[config.mk]
export PLATFORM = asap7
export DESIGN_NAME = mem_lsu
export DESIGN_NICKNAME = d
export VERILOG_FILES = /design/src/rtl/mem_lsu.sv
export SDC_FILE = /design/constraint.sdc
export NUM_CORES = 1
export LEC_CHECK = 0
export BUFFER_PORTS_ARGS = -buffer_cell BUFx2_ASAP7_75t_R
export CAP_MARGIN = 20
export CORE_ASPECT_RATIO = 1.4
export CORE_MARGIN = 0.5
export CORE_UTILIZATION = 58
export CORNER = WC
export CTS_CLUSTER_DIAMETER = 30
export CTS_CLUSTER_SIZE = 20
export DETAILED_ROUTE_END_ITERATION = 8
export PLACE_DENSITY = 0.95
export SLEW_MARGIN = 20
export SYNTH_ARGS = -nofsm -noshare
export SYNTH_HDL_FRONTEND = slang
export SYNTH_SLANG_ARGS = --single-unit
[constraint.sdc]
# times in ps, capacitances in fF
create_clock -name clk -period 685 [get_ports clk]
set_input_delay 34.25 -clock clk [delete_from_list [all_inputs] [get_ports clk]]
set_output_delay 34.25 -clock clk [all_outputs]
set_load 0.5 [all_outputs]
[src/rtl/mem_lsu.sv]
// mem_lsu: memory-stage load/store unit. Turns one decoded memory op into a single
// req/ack bus transaction. It steers byte/halfword lanes, generates write strobes and
// sign/zero-extends load data. The pipeline stays stalled until the access completes.
// Optional feature: define LSU_MISALIGN_TRAP_EN to trap misaligned half/word accesses
// instead of performing them aligned down.
module mem_lsu #(
    parameter int unsigned TIMEOUT = 255
) (
    input  logic        clk,
    input  logic        rst,
    input  logic        valid_i,
    input  logic        mem_re_i,
    input  logic        mem_we_i,
    input  logic [2:0]  funct3_i,
    input  logic [31:0] addr_i,
    input  logic [31:0] wdata_i,
    output logic        stall_o,
    output logic [31:0] rdo_o,
    output logic        err_o,
    output logic        bus_req_o,
    output logic        bus_we_o,
    output logic [31:0] bus_addr_o,
    output logic [3:0]  bus_wstrb_o,
    output logic [31:0] bus_wdata_o,
`ifdef LSU_MISALIGN_TRAP_EN
    output logic        misalign_o,
`endif
    input  logic        bus_ack_i,
    input  logic [31:0] bus_rdata_i
);

    // Last REQ cycle index before the access is abandoned.
    localparam logic [7:0] CntLast = 8'(TIMEOUT - 1);

    typedef enum logic [1:0] {StIdle, StReq, StDone} state_t;

    state_t      state, state_next;
    logic [7:0]  cnt;
    logic [1:0]  lane;
    logic [2:0]  size_code;
    logic        start;
    logic        misaligned;
    logic        timed_out;
    logic [3:0]  st_wstrb;
    logic [31:0] st_wdata;
    logic [7:0]  ld_byte;
    logic [15:0] ld_half;
    logic [31:0] ld_data;

    assign start     = valid_i & (mem_re_i | mem_we_i);
    assign timed_out = (cnt == CntLast);
    // Gated by reset so the pipeline is released immediately while reset is held.
    assign stall_o   = rst & (((state == StIdle) & start) | (state == StReq));

`ifdef LSU_MISALIGN_TRAP_EN
    // Halfwords must be 2-byte aligned; words (and unlisted codes) 4-byte aligned.
    always_comb begin
        misaligned = 1'b0;
        case (funct3_i)
            3'b000, 3'b100: misaligned = 1'b0;
            3'b001, 3'b101: misaligned = addr_i[0];
            default:        misaligned = |addr_i[1:0];
        endcase
    end
`else
    assign misaligned = 1'b0;
`endif

    // Store lane steering: replicate data across lanes, strobe selects the live bytes.
    always_comb begin
        st_wstrb = 4'b1111;
        st_wdata = wdata_i;
        case (funct3_i)
            3'b000, 3'b100: begin
                st_wstrb = 4'b0001 << addr_i[1:0];
                st_wdata = {4{wdata_i[7:0]}};
            end
            3'b001, 3'b101: begin
                st_wstrb = 4'b0011 << {addr_i[1], 1'b0};
                st_wdata = {2{wdata_i[15:0]}};
            end
            default: ;
        endcase
    end

    // Load formatting: pick the lane from the latched offset, then extend.
    always_comb begin
        ld_byte = bus_rdata_i[{lane, 3'b000} +: 8];
        ld_half = lane[1] ? bus_rdata_i[31:16] : bus_rdata_i[15:0];
        case (size_code)
            3'b000:  ld_data = {{24{ld_byte[7]}}, ld_byte};
            3'b100:  ld_data = {24'b0, ld_byte};
            3'b001:  ld_data = {{16{ld_half[15]}}, ld_half};
            3'b101:  ld_data = {16'b0, ld_half};
            default: ld_data = bus_rdata_i;
        endcase
    end

    // State register.
    always_ff @(posedge clk or negedge rst) begin
        if (!rst) begin
            state <= StIdle;
        end else begin
            state <= state_next;
        end
    end

    // Next-state logic.
    always_comb begin
        state_next = state;
        case (state)
            StIdle: begin
                if (start) begin
                    state_next = misaligned ? StDone : StReq;
                end
            end
            StReq: begin
                if (bus_ack_i || timed_out) begin
                    state_next = StDone;
                end
            end
            StDone:  state_next = StIdle;
            default: state_next = StIdle;
        endcase
    end

    // Request latch, timeout counter and registered result/pulse outputs.
    always_ff @(posedge clk or negedge rst) begin
        if (!rst) begin
            cnt         <= '0;
            lane        <= '0;
            size_code   <= '0;
            rdo_o       <= '0;
            err_o       <= 1'b0;
            bus_req_o   <= 1'b0;
            bus_we_o    <= 1'b0;
            bus_addr_o  <= '0;
            bus_wstrb_o <= '0;
            bus_wdata_o <= '0;
`ifdef LSU_MISALIGN_TRAP_EN
            misalign_o  <= 1'b0;
`endif
        end else begin
            err_o <= 1'b0;
`ifdef LSU_MISALIGN_TRAP_EN
            misalign_o <= 1'b0;
`endif
            case (state)
                StIdle: begin
                    if (start) begin
                        if (misaligned) begin
                            rdo_o <= '0;
`ifdef LSU_MISALIGN_TRAP_EN
                            misalign_o <= 1'b1;
`endif
                        end else begin
                            cnt         <= '0;
                            lane        <= addr_i[1:0];
                            size_code   <= funct3_i;
                            bus_req_o   <= 1'b1;
                            bus_we_o    <= mem_we_i;
                            bus_addr_o  <= {addr_i[31:2], 2'b00};
                            bus_wstrb_o <= mem_we_i ? st_wstrb : 4'b0000;
                            bus_wdata_o <= st_wdata;
                        end
                    end
                end
                StReq: begin
                    if (bus_ack_i) begin
                        bus_req_o <= 1'b0;
                        rdo_o     <= bus_we_o ? 32'b0 : ld_data;
                    end else if (timed_out) begin
                        bus_req_o <= 1'b0;
                        rdo_o     <= '0;
                        err_o     <= 1'b1;
                    end else begin
                        cnt <= cnt + 8'd1;
                    end
                end
                default: ;
            endcase
        end
    end

endmodule

Word level (Yosys, flattened, before mapping)
Index checks and enable logic that the tools add are counted.
{"block": "word_totals", "reg_bits": 116, "in_bits": 105, "wordCells": 68}
{"block": "op_classes", "addsub": 1, "n_eq_ne": 13, "shifts": 3, "n_mux": 22, "n_bitwise": 5, "reduce_logical": 13}
{"op": "$pmux W32 S4", "count": 1}
{"op": "$mux W32", "count": 3}
{"op": "$pmux W32 S2", "count": 1}
{"op": "$shiftx A32 B6 Y8", "count": 1}
{"op": "$mux W8", "count": 3}
{"op": "$mux W16", "count": 1}
{"op": "$pmux W8 S2", "count": 1}
{"op": "$eq A3 B3 Y1 const B", "count": 4}
{"op": "$add A8 B1 Y8 const B", "count": 1}
{"op": "$eq A8 B8 Y1 const B", "count": 1}
{"op": "$pmux W4 S2", "count": 1}
{"op": "$eq A3 B1 Y1 const B", "count": 2}
{"op": "$logic_not A3 Y1", "count": 2}
{"op": "$mux W1", "count": 6}
{"op": "$ne A2 B2 Y1 const B", "count": 3}
{"op": "$reduce_and A2 Y1", "count": 3}
{"op": "$mux W2", "count": 2}
{"op": "$mux W4", "count": 1}
{"op": "$pmux W2 S2", "count": 1}
{"op": "$reduce_and A4 Y1", "count": 1}
{"op": "$reduce_bool A2 Y1", "count": 2}
{"op": "$reduce_or A2 Y1", "count": 2}
{"op": "$shl A1 B2 Y4 const A", "count": 1}
{"op": "$shl A2 B2 Y4 const A", "count": 1}
{"op": "9 further kinds", "count": 12}

Depth between registers and ports, before layout
Gate-level depths: netlist of run 1.
{"block": "logic_depth", "depth_word": 5, "depth_mapped": 8, "mapped_depth_nobuf": 5}

Worst setup path before layout of run 1
OpenSTA, ideal clock, no wires.
{"block": "synth_path", "path_kind": "reg-to-reg", "startpoint": "register cnt[1]", "endpoint": "register state[1]", "setup_time_ps": 35.3, "t_arrival_ps": 412.3, "setup_slack_ps": 237.3, "stages_incl_launch_ff": 7, "synth_period_minus_slack_ps": 447.7, "path_cell_list": "DFFASRHQNx1 OR4x1 OR5x2 NAND3x2 AND2x4 BUFx12f BUFx12f"}
{"block": "synth_via", "elab_chain_cells": 4}
{"element": "from (decl)", "line_no": "38", "text": "logic [7:0] cnt;"}
{"element": "from (signal assigned)", "line_no": "177", "text": "cnt <= cnt + 8'd1;"}
{"element": "$eq A8 B8 Y1", "line_no": "51", "text": "assign timed_out = (cnt == CntLast);"}
{"element": "$logic_or A1 B1 Y1", "line_no": "118", "text": "if (bus_ack_i || timed_out) begin"}
{"element": "$ne A2 B1 Y1 (no line)"}
{"element": "$reduce_and A2 Y1 (no line)"}
{"element": "to (signal assigned)", "line_no": "102", "text": "state <= StIdle;"}
{"element": "to (signal assigned)", "line_no": "104", "text": "state <= state_next;"}
{"element": "to (decl)", "line_no": "37", "text": "state_t state, state_next;"}
No other way between the ends.
A chain may end at the register's enable or synchronous reset.

Final worst setup path of run 1
{"block": "layout_path", "startpoint": "register state[0]", "endpoint": "output port stall_o"}
{"block": "layout_via", "elab_chain_cells": 4}
{"element": "$logic_not A2 Y1", "line_no": "53", "text": "assign stall_o = rst & (((state == StIdle) & start) | (state == StReq));"}
{"element": "$and A1 B1 Y1", "line_no": "53"}
{"element": "$or A1 B1 Y1 (*)", "line_no": "53"}
{"element": "$and A1 B1 Y1 (*)", "line_no": "53"}
{"element": "to (decl)", "line_no": "17", "text": "output logic stall_o,"}
Mark *: on every way between the ends. The rest lies on a longest branch, timed or not.

==> results, run 1 <==
- The core footprint is 153.5 sq um.
- After clock tree synthesis, the setup repair step added 0 buffers.
- For this run, the number of Yosys warnings is 1.
- The terminus of the critical flop-to-flop path is bus_wdata_o[31].
- The die area is roughly 180 sq um.
- In the global route stage, overall resource usage came out at 0.1821.
- The number of clock buffers inserted by TritonCTS is 17.
- roughly 210 I/O pins were placed.
- The beginning of the worst register-to-register path is state[0].
- Of the synthesized area, sequential elements account for 0.4825.
- The routability-driven placement congestion ratio is between 0.5 and 0.6.
- Counting flops and latches in the post-synthesis netlist gives ~120.
- The global-route congestion overflow total is 0.
- The number of standard cells in the final layout excluding fillers is ~1.3k.
- For hold timing, the worst endpoint is rdo_o[20].
- In the synthesized netlist the async set-or-reset flop fraction comes to 1.000.
- Detailed placement finished with a half-perimeter wire length of between 1.5 and 2 mm.
- The count of pins over their slew limit was 0.
- The count of final setup violators is 0.
- The count of nets left with antenna violations once routing finished came out at 0.
- Max-cap violations in this run came to 0.
- The minimum period implied by the final worst setup slack is roughly 660 ps.
- Setup slack closes at around 28 ps.
- The setup slack of the worst register-to-register path is approximately 140 ps.
- The first-pass iteration count of the detailed router is 4.
- The cell at the slowest stage of the critical path is BUFx2_ASAP7_75t_R.
- TritonCTS built the clock tree.
- Of all nets on the critical path, the largest fanout is 46.
- The worst slew margin relative to its limit is 0.1865.
- In this run the deepest clock path goes through 2 buffers.
- The highest attainable clock frequency is roughly 1.5 GHz.
- The worst hold path was traced through 5 stages.
- The startpoint identified for the worst hold timing path is bus_rdata_i[20].
- The final hold violation count is 0.
- The first global-routing pass estimated approximately 4.2 mm of wire.
- On the critical path the largest part of the delay comes from simple AND/OR/NAND/NOR gates.
- The floorplan has 54 rows.
- The mean number of vias per cell is about 7.
- The pin count of the biggest net entering global routing is 76.
- In this run the worst hold path is classified as input port to flop.
- The final layout contains routed wiring with a total length of approximately 2.7 mm.
- Walking the worst path, the cells encountered are AND3x1, BUFx2, AND2x2, OA21x2, BUFx2.
- The area growth from synthesis to layout is 42.89%.
- The floorplan step set the die width to 11.59 um.
- The CTS H-tree depth is 4.
- For this run, the post-layout net count is 1254.
- The run finished with clean final reports.
- The worst setup path is of the flop to output pin kind.
- The number of buffers and inverters on the critical path is 2.
- The repair_antennas step left the layout with diodes totalling 0.
- For this run, the leading register cell type out of synthesis is DFFASRHQNx1_ASAP7_75t_R.
- The count of unique library cells instantiated by Yosys is 29.
- In this run, the number of DRC markers left after iteration 0 of detailed routing was between 200 and 250.
- The later pin in the worst-skew pair is clocked with a latency of between 100 and 150 ps.
- The number of hold buffers added after CTS was 194.
- The minimum setup slack after placement is 171.7 ps.
- The mapped cell area is a little over 90 sq um.
- The number of cells produced by synthesis is 653.
- For this run, design rule violations remaining after detail routing come to 0.
- The portion of the clock cycle consumed by the worst path in the final layout is 0.9587.
- The buffer cell driving the clock tree root is BUFx4_ASAP7_75t_R.
- The transition time at the pin with the least slew margin is between 200 and 300 ps.
- The initial utilization of the core area, before any placement, comes to 0.5936.
- The port buffer count is about 200.
- Setup repair after global routing left no endpoint under its margin.
- The chip height is 15.83 um.
- The highest cell delay on the worst timing path is 125 ps.
- In the final timing run, aggregate negative setup slack is 0 ps.
- The clock-pin slew on the worst setup and hold paths is ~22 ps.
- The average instance in the mapped netlist occupies between 0.1 and 0.15 sq um.
- The total number of vias is approximately 8.7k.
- Once layout is complete, the utilization of the core stands at 0.8482.
- Dividing the detail-routed wire length by the instance count gives around 2.1 um.
- By instance count, the cell type seen most on the critical path is BUFx2_ASAP7_75t_R.
- In the final layout, the share of cells above drive strength 1 is 0.4656.
- The total power divided by cell area is 6418 mW/mm^2.
- The worst clock skew on the final layout is between 8 and 9 ps.
- The total placed cells including tap cells is between 1k and 1.5k.
- The cell count of the worst reg-to-reg path is 6.
- The analysis attributes to cell leakage a power of 1294 nW.
- The data required time of the critical path is between 600 and 700 ps.
- The critical path capture point type is an output pin.
- The via count of the first global-routing pass is between 8k and 9k.
- The data arrival time of the critical path is 622 ps.
- CTS saw 116 sinks.
- The maximum vdd drop is about 3500 uV.
- The element type at the critical path start is a flop.
-- power by group --
group	leakage, nW	internal [mW]	total (mW)	switching (mW)
combinational	936	0.186	0.374	0.186
sequential	262	0.241	0.292	0.0511
clock	96.4	0.0965	0.170	0.0735
-- cell usage after synthesis (all sizes together), types with 7 or more instances --
master       n  area share
AND2        16       0.016
AND3        47       0.045
AO21        56       0.054
AO221        8       0.013
AOI21       31       0.040
BUF         47       0.046
DFFASRHQN  116        0.48
INV        143       0.069
NAND2       46       0.044
OA21        37       0.041
OA211       33       0.042
OAI21       11       0.014
OAI22       25       0.040
XNOR2        7       0.012
-- final cells by class --
class | instances | area (sq um)
repair buffers | 408 | 29.93
flip-flops and latches | 116 | 43.97
fillers | 503 | 23.30
inverters | 143 | 6.255
well taps | 108 | 3.149
clock inverters | 13 | 1.429
multi-input cells | 345 | 36.61
clock buffers | 19 | 3.718
tie cells | 118 | 5.161
-- worst register-to-register path, delay by kind of cell, from the launching register on --
| kind | cells | stage delay, ps |
|---|---|---|
| simple gates | 2 | 162 |
| buf+inv | 2 | 133 |
| flops | 1 | 111 |
| compound gates | 2 | 107 |
-- per-stage QoR --
step,power (mW),cell area (sq um),hold WS (ps)
after global routing,0.8578,130.2,0.02756
after detailed placement,0.6305,110.9,61.25
after CTS,0.8177,130.2,1.357
after floorplan,0.5410,96.21,6.002
after global placement,0.6236,110.9,61.18
final,0.8358,130.2,5.447
-- worst max path at each step --
stage / end / cells past startpoint / start
6_report: stall_o / 5 / state[0]
5_1_grt: stall_o / 5 / state[0]
4_1_cts: stall_o / 5 / state[0]
3_5_place_dp: rdo_o[17] / 5 / lane[1]
3_3_place_gp: bus_wstrb_o[0] / 5 / state[0]
2_1_floorplan: state[1] / 6 / cnt[1]
-- metal layers --
layer / wire, um / track usage
M5: 151 / 0.06056
M2: 686 / 0.3345
M7: 0 / 0
M4: 368 / 0.05900
M6: 0 / 0
M3: 1521 / 0.4292
-- logic make-up (layout without fill, tap and decap cells) --
kind of cell	count (synthesis)	after routing	share of synthesized area
AOI/OAI and AO/OA	215	215	0.2670
xor gates and xnor gates	7	7	0.01232
buffers and inverters	190	583	0.1149
DFF	116	116	0.4825
other	2	118	0.0009598
and+or+nand+nor	123	123	0.1224
-- layout by cell type, fill, tap and decap left out, drive strengths merged, types with 8 or more instances in the layout --
cell / instances
AND2: 16
AND3: 47
AO21: 56
AO221: 8
AOI21: 31
BUF: 427
DFFASRHQN: 116
INV: 155
NAND2: 46
OA21: 37
OA211: 33
OAI21: 11
OAI22: 25
TIEHI: 116
-- sequential cells by signal (all words and copies together), names as in the netlist --
register     count
bus_addr_o      30
bus_req_o        1
bus_wdata_o     32
bus_we_o         1
bus_wstrb_o      4
cnt              8
err_o            1
lane             2
rdo_o           32
size_code        3
state            2
(Power assumes the default switching activity.)
==> run 2, diff against run 1 <==
--- a/config.mk
+++ b/config.mk
@@ -9,12 +9,12 @@
 export CAP_MARGIN = 20
 export CORE_ASPECT_RATIO = 1.4
 export CORE_MARGIN = 0.5
-export CORE_UTILIZATION = 58
+export CORE_UTILIZATION = 50
 export CORNER = WC
 export CTS_CLUSTER_DIAMETER = 30
 export CTS_CLUSTER_SIZE = 20
 export DETAILED_ROUTE_END_ITERATION = 8
-export PLACE_DENSITY = 0.95
+export PLACE_DENSITY = 0.85
 export SLEW_MARGIN = 20
 export SYNTH_ARGS = -nofsm -noshare
 export SYNTH_HDL_FRONTEND = slang
==> run 2 against run 1 <==
Compared with the run above: cell count increased by 0.63%; critical path depth did not move; first-iteration DRC count rose by 23%; non-clock buffer count did not move; global-route usage down 4.3 points; maximum frequency up 25%; clock power up 5%; cell area increased by 0.48%; die area up 15%; clock skew shrank 1.1 ps; sequential cell count did not move; critical path type unchanged; largest power group unchanged; highest routed layer unchanged.
==> results, run 2 (synthesis gave the netlist of run 1 again) <==
- The area after detailed placement was 111.3 sq um (+0.38%).
- The portion of the clock cycle consumed by the worst path in the final layout is 0.7671 (-0.1916).
- The clock tree from TritonCTS is done.
- The data required time of the critical path was 651 ps (about the same).
- The highest attainable clock frequency came to 1.903 GHz (+25%).
- The worst slew margin relative to its limit was 0.2398 (+0.05329).
- Setup repair after global routing left no endpoint under its margin.
- The highest cell delay on the worst timing path is 103 ps (-21 ps).
- The maximum vdd drop was 2017 uV (-42%).
- The number of primary I/O pins is 209 (unchanged).
- The count of final setup violators is 0 (unchanged).
- The port buffer count came to 206 (unchanged).
- The clock share of power came to 0.213 (+0.010).
- The area growth from synthesis to layout is 43.58%.
- The total power divided by cell area was 6396 mW/mm^2 (-0.35%).
- The tree is rooted in a BUFx4_ASAP7_75t_R.
- The antenna cell count was 0 (unchanged).
- The number of inserted filler cells in the final layout was 767 (+52%).
- The fraction of final layout cells sized beyond drive strength 1 is 0.4647 (-0.0009214).
- The cell seen most often among critical-path stages is BUFx2_ASAP7_75t_R.
- The combinational power share is 0.440 (-0.007).
- The worst clock skew on the final layout is 7.456 ps (-1.064 ps).
- The flow ran to the end, and the final reports show no timing, DRC or antenna violations.
- Leaving out fill and tap cells, the most frequent cell in the layout is BUFx2_ASAP7_75t_R.
- The buffer levels on the longest clock path is 2 (unchanged).
- The count of pins over their slew limit is 0 (unchanged).
- The chip height came to 16.97 um (+7.2%).
- The total number of vias is 8306 (-4.6%).
- The total routing resource utilization after global routing came to 0.1394 (-0.04271).
- The worst setup path is captured at an output pin.
- The internal power consumption was 543.0 uW (+3.7%).
- The post-detailed-placement half-perimeter wirelength is 1.492 mm (-1.9%).
- The final hold violation count was 0 (unchanged).
- The placement row count is 59 (+9.3%).
- The net total in the final layout is 1254 (unchanged).
- The clock latency on the worst-skew pair is 121 ps (-2 ps).
- The core footprint was 180.6 sq um (+18%).
- The first element of the critical path is state[0].
- The number of antenna-violating nets in the routed design is 0 (unchanged).
- The minimum period implied by the final worst setup slack came to 525.5 ps (-131.2 ps).
- The total negative slack is 0 ps (unchanged).
- In the layout the commonest cells are BUFx2_ASAP7_75t_R (401), INVx1_ASAP7_75t_R (143), DFFASRHQNx1_ASAP7_75t_R (116), TIEHIx1_ASAP7_75t_R (116), AO21x1_ASAP7_75t_R (56).
- In the final layout, the registers with the most flip-flops are bus_wdata_o x32, rdo_o x32, bus_addr_o x30.
- The pin count of the biggest net entering global routing is 75 (-1.3%).
- The global-route wire length before repair is 3.741 mm (-11%).
- The mean number of vias per cell is 6.499 (-5.2%).
- The number of remaining DRC errors is 0 (unchanged).
- The DRC violation total after the first TritonRoute iteration was 281 (+23%).
- The CTS H-tree depth is 4 (unchanged).
- The maximum fanout along the worst path is 28 (-39%).
- The via count of the first global-routing pass is 7893 (-5.2%).
- The max-cap violation count came to 0 (unchanged).
- Walking the worst path, the cells encountered are AND3x1, BUFx2, AND2x2, OA21x2, BUFx2.
- The beginning of the worst register-to-register path is lane[1].
- The TritonCTS sink count is 116 (unchanged).
- The total wire length is 2.356 mm (-14%).
- The number of clock buffers inserted by TritonCTS is 17 (unchanged).
- The switching power as a share of total power is 0.3496 (-0.02262).
- The path category of the worst min-delay check is input port to flop.
- The global-route congestion overflow total came to 0 (unchanged).
- The switching power is 292.5 uW (-6.0%).
- The design area came to 130.9 sq um (+0.48%).
- The slowest stage of the critical path is the DFFASRHQNx1_ASAP7_75t_R cell.
- The routability-driven placement congestion ratio is 0.5795 (+0.54%).
- The routed wire length per instance is 1.844 um (-14%).
- The die outline width is 12.41 um (+7.0%).
- The fraction of power consumed by sequential logic came to 0.348 (about the same).
- The transition time at the pin with the least slew margin is 243.3 ps (-17.05 ps).
- The family of cells with the greatest summed delay on the critical path is simple AND/OR/NAND/NOR gates.
- The buffering stage count on the worst path with inverters included is 2 (unchanged).
- The static leakage is 1312 nW (+1.4%).
- The data arrival time of the critical path was 491 ps (-131 ps).
- The initial standard-cell utilization of the core is 0.5045 (-0.08912).
- The first-pass iteration count of the detailed router is 4 (unchanged).
- The classification of the worst setup path is flop to output pin.
- The startpoint of the lowest-slack hold path is wdata_i[11].
- The clock-pin slew on the worst setup and hold paths came to 22 ps (about the same).
- The die area is 210.6 sq um (+15%).
- STA classifies the critical path startpoint as a flop.
[run 2: cell count changes in the layout (fill, tap and decap cells not counted), sizes merged]
cell	delta
BUF	+5
CKINVDC	-1
INV	-6
[run 2: per-layer routing]
layer	up-vias	GRT usage	wire [um]
M4	137	0.04277	282
M7	-	0	0
M3	761	0.3195	1304
M2	4388	0.2799	681
M5	0	0.03569	88
M6	0	0	0
M1	3020	-	-
[run 2: timing repair]
action                    4_1_cts  5_1_grt
hold endpoints to repair      142        0
setup buffers                   0        0
hold buffers                  191        0
[run 2: power by group through the flow]
stage | combinational, mW | sequential (mW) | clock [mW]
3_3_place_gp | 0.335 | 0.290 | 0
6_report | 0.368 | 0.291 | 0.178
4_1_cts | 0.358 | 0.289 | 0.179
2_1_floorplan | 0.265 | 0.276 | 0
3_5_place_dp | 0.338 | 0.292 | 0
5_1_grt | 0.385 | 0.294 | 0.184
[run 2: worst paths after layout]
kind	endpoint	slack (ps)	cells after the start
max in group asynchronous	rdo_o[7]	573	5
setup reg to reg	rdo_o[23]	160	5
min in group asynchronous	bus_wdata_o[31]	10	5
hold reg to reg	rdo_o[0]	83	1
hold / removal	bus_wdata_o[11]	4	5
setup / recovery	stall_o	160	5
[run 2: worst register-to-register path, delay by kind of cell, from the launching register on]
family / cells / stage delay, ps
AO/OA/AOI/OAI: 3 / 146
flip-flops: 1 / 177
AND/OR/NAND/NOR: 2 / 160
[run 2: through the flow]
step / cells / setup WS (ps) / util / total power, mW / hold slack (ps)
floorplan: 769 / 237.3 / - / 0.5410 / 6.002
global placement: 1055 / 174.7 / 0.6161 / 0.6257 / 59.27
detailed placement: 1055 / 173.2 / 0.6161 / 0.6299 / 60.47
CTS: 1276 / 51.46 / 0.7221 / 0.8263 / 0.9577
global route: 1278 / 146.0 / 0.7244 / 0.8633 / 0.1937
finish: 1278 / 159.5 / 0.7244 / 0.8369 / 3.942
[run 2: cell type report]
type	count	area, sq um	area share
Multi-Input combinational cell	345	36.61	0.2798
Clock inverter	6	0.4811	0.003677
Tap cell	118	3.441	0.02630
Timing Repair Buffer	408	30.25	0.2312
Tie cell	118	5.161	0.03944
Inverter	143	6.255	0.04780
Sequential cell	116	43.97	0.3360
Clock buffer	24	4.680	0.03577
==> run 3, diff against run 2 <==
--- a/config.mk
+++ b/config.mk
@@ -9,7 +9,7 @@
 export CAP_MARGIN = 20
 export CORE_ASPECT_RATIO = 1.4
 export CORE_MARGIN = 0.5
-export CORE_UTILIZATION = 50
+export CORE_UTILIZATION = 48
 export CORNER = WC
 export CTS_CLUSTER_DIAMETER = 30
 export CTS_CLUSTER_SIZE = 20
==> constraint.sdc (replaced) <==
# times in ps, capacitances in fF
create_clock -name clk -period 448 [get_ports clk]
set_input_delay 22.4 -clock clk [delete_from_list [all_inputs] [get_ports clk]]
set_output_delay 22.4 -clock clk [all_outputs]
set_load 0.5 [all_outputs]
==> run 3 against run 2 <==
Compared with the run above: cell count up 6.6%; critical path depth decreased by 1; sequential cell count is the same; sequential share of layout area decreased by 1.6 points; non-clock buffer count increased by 80; largest cell class unchanged; wire length rose by 14%; worst hold slack improved by 1.2 ps; count of clock-buffer cells in the layout stayed put.
==> results, run 3 (synthesis gave the netlist of run 1 again) <==
- The largest registers in the layout are bus_wdata_o x32, rdo_o x32, bus_addr_o x30.
- Setup repair after global routing could not meet its margin everywhere.
- The number of antenna-violating nets in the routed design is 0 (unchanged).
- The chip height is 17.30 um (+1.9%).
- The count of final setup violators is 0 (unchanged).
- The utilization after layout came to 0.7332 (+0.008804).
- The number of remaining DRC errors was 0 (unchanged).
- The routed wire length per instance came to 1.969 um (+6.8%).
- The data arrival time of the critical path was 420 ps (-71 ps).
- The count of pins over their slew limit is 0 (unchanged).
- The max-cap violation count was 0 (unchanged).
- The port buffer count was 206 (unchanged).
- The worst clock skew on the final layout is 7.245 ps (-0.2107 ps).
- The leading cell type in the layout, fill and taps excluded is BUFx2_ASAP7_75t_R.
- The area growth from synthesis to layout is 50.60%.
- The routability-driven placement congestion ratio is 0.5631 (-2.8%).
- The setup slack after layout is 5.534 ps (-154.0 ps).
- The DRC violation total after the first TritonRoute iteration is 205 (-27%).
- The total power divided by cell area is 9695 mW/mm^2 (+52%).
- The beginning of the worst register-to-register path is lane[1].
- The die area is 218.8 sq um (+3.9%).
- The switching power as a share of total power is 0.3544 (+0.004810).
- The classification of the worst setup path is flop to output pin.
- The total wire length is 2.682 mm (+14%).
- The highest cell delay on the worst timing path is 99 ps (-4 ps).
- Among all stages on the critical path, the largest delay is contributed by DFFASRHQNx1_ASAP7_75t_R.
- The total routing resource utilization after global routing came to 0.1412 (+0.001836).
- After layout, the minimum clock period comes to roughly 440 ps.
- The static leakage is 1437 nW (+9.5%).
- The path category of the worst min-delay check is input port to flop.
- The internal power consumption is 857.7 uW (+58%).
- The total number of vias is 8836 (+6.4%).
- The switching power is 471.6 uW (+61%).
- The TritonCTS sink count is 116 (unchanged).
- The antenna cell count is 0 (unchanged).
- TritonCTS built the clock tree.
- The data required time of the critical path came to 426 ps (-225 ps).
- The endpoint identified for the worst register-to-register timing path is rdo_o[22].
- The number of inserted filler cells in the final layout is 744 (-3.0%).
- The core footprint is 187.2 sq um (+3.6%).
- The global-route wire length before repair is 3.925 mm (+4.9%).
- The fraction of power consumed by sequential logic came to 0.323 (-0.025).
- The final hold slack is 5.186 ps (+1.244 ps).
- The flow ran to the end, and the final reports show no timing, DRC or antenna violations.
- The CTS H-tree depth came to 4 (unchanged).
- The combinational power share is 0.463 (+0.023).
- The transition time at the pin with the least slew margin is 237.1 ps (-6.190 ps).
- The post-detailed-placement half-perimeter wirelength is 1.546 mm (+3.6%).
- STA classifies the critical path startpoint as a flop.
- The initial standard-cell utilization of the core is 0.4868 (-0.01768).
- The worst slew margin relative to its limit is 0.2592 (+0.01934).
- The mean number of vias per cell is 6.488 (-0.18%).
- The maximum fanout along the worst path is 28 (unchanged).
- The worst setup path is captured at an output pin.
- The cell count of the worst reg-to-reg path is 5 (unchanged).
- The number of clock buffers inserted by TritonCTS is 17 (unchanged).
- The first element of the critical path is state[0].
- The global-route congestion overflow total is 0 (unchanged).
- The buffer cell driving the clock tree root is BUFx4_ASAP7_75t_R.
- The pin count of the biggest net entering global routing is 67 (-11%).
- The fraction of final layout cells sized beyond drive strength 1 is 0.5016 (+0.03696).
- In the layout the commonest cells are BUFx2_ASAP7_75t_R (476), INVx1_ASAP7_75t_R (143), DFFASRHQNx1_ASAP7_75t_R (116), TIEHIx1_ASAP7_75t_R (116), AO21x1_ASAP7_75t_R (56).
- The total negative slack is 0 ps (unchanged).
- Traced cell by cell, the critical path runs through AND3x2, AND2x6, OA21x2, BUFx2.
- The buffer levels on the longest clock path was 2 (unchanged).
- The setup slack of the worst register-to-register path came to 6 ps (-154 ps).
- The worst setup path endpoint is stall_o.
- The number of primary I/O pins was 209 (unchanged).
- The first-pass iteration count of the detailed router is 4 (unchanged).
- The final hold violation count is 0 (unchanged).
- The net total in the final layout is 1334 (+6.4%).
- The portion of the clock cycle consumed by the worst path in the final layout is 0.9876.
- The clock share of power came to 0.214 (about the same).
- The clock latency on the worst-skew pair is 123 ps (+2 ps).
- The minimum setup slack after placement is -4.176 ps (-177.4 ps).
- For this run, the top clock speed supported by timing is approximately 2.3 GHz.
- The maximum vdd drop is 3818 uV (+89%).
- The clock-pin slew on the worst setup and hold paths came to 21 ps (about the same).
- The placement row count is 60 (+1.7%).
- The die outline width came to 12.65 um (+1.9%).
- The via count of the first global-routing pass is 8148 (+3.2%).
[run 3: changes by cell type in the layout (fill, tap and decap cells not counted), sizes merged]
cell,change
BUF,+80
INV,+2
[run 3: power by group through the flow]
| stage | sequential [mW] | clock [mW] | combinational (mW) |
|---|---|---|---|
| after floorplan | 0.422 | 0 | 0.405 |
| after global placement | 0.430 | 0 | 0.539 |
| after detailed placement | 0.431 | 0 | 0.546 |
| after CTS | 0.427 | 0.284 | 0.590 |
| after global routing | 0.433 | 0.294 | 0.641 |
| final | 0.429 | 0.285 | 0.616 |
[run 3: routing by layer]
layer | vias up | wire (um) | GRT usage
M7 | - | 0 | 0
M5 | 0 | 114 | 0.04180
M4 | 154 | 332 | 0.05345
M3 | 886 | 1506 | 0.3301
M1 | 3182 | - | -
M6 | 0 | 0 | 0
M2 | 4614 | 728 | 0.2593
[run 3: area by class of cell]
| type | count | area, sq um | area share |
|---|---|---|---|
| sequential | 116 | 43.97 | 0.3204 |
| multi-input combinational | 345 | 36.73 | 0.2676 |
| timing repair buffer | 488 | 36.19 | 0.2637 |
| inverter | 143 | 6.255 | 0.04557 |
| tie | 118 | 5.161 | 0.03760 |
| clock buffer | 24 | 4.739 | 0.03452 |
| tap | 120 | 3.499 | 0.02549 |
| clock inverter | 8 | 0.7144 | 0.005205 |
[run 3: worst min path at each step]
stage                     depth (start not counted)  slack [ps]              end      startpoint
after floorplan                                   0          -6   bus_addr_o[10]             rst
after global placement                            1          47    bus_addr_o[7]             rst
after detailed placement                          1          46    bus_addr_o[7]             rst
after CTS                                         4         -38  bus_wdata_o[13]     wdata_i[13]
after global routing                              6           1         rdo_o[1]  bus_rdata_i[1]
final                                             3           5     size_code[0]     funct3_i[0]
[run 3: what timing repair did]
item,4_1_cts,5_1_grt
endpoints found under the setup margin,17,6
pin swaps,0,1
hold buffers,221,34
setup buffers,0,3
cloned,0,0
gates resized for setup,4,0
hold endpoints to repair,160,27
[run 3: critical path: cells and delay by family, from the launching register on]
family,cells,cell delay (ps)
and+or+nand+nor,2,120
DFF,1,99
AOI/OAI and AO/OA,1,44
buffers and inverters,1,27
[run 3: stage by stage]
stage               area (sq um)  std cells  total power, mW
floorplan                  96.21        769           0.8267
global placement           112.5       1070           0.9691
detailed placement         112.5       1070           0.9765
CTS                        134.2       1323            1.301
global route               137.3       1362            1.368
finish                     137.3       1362            1.331
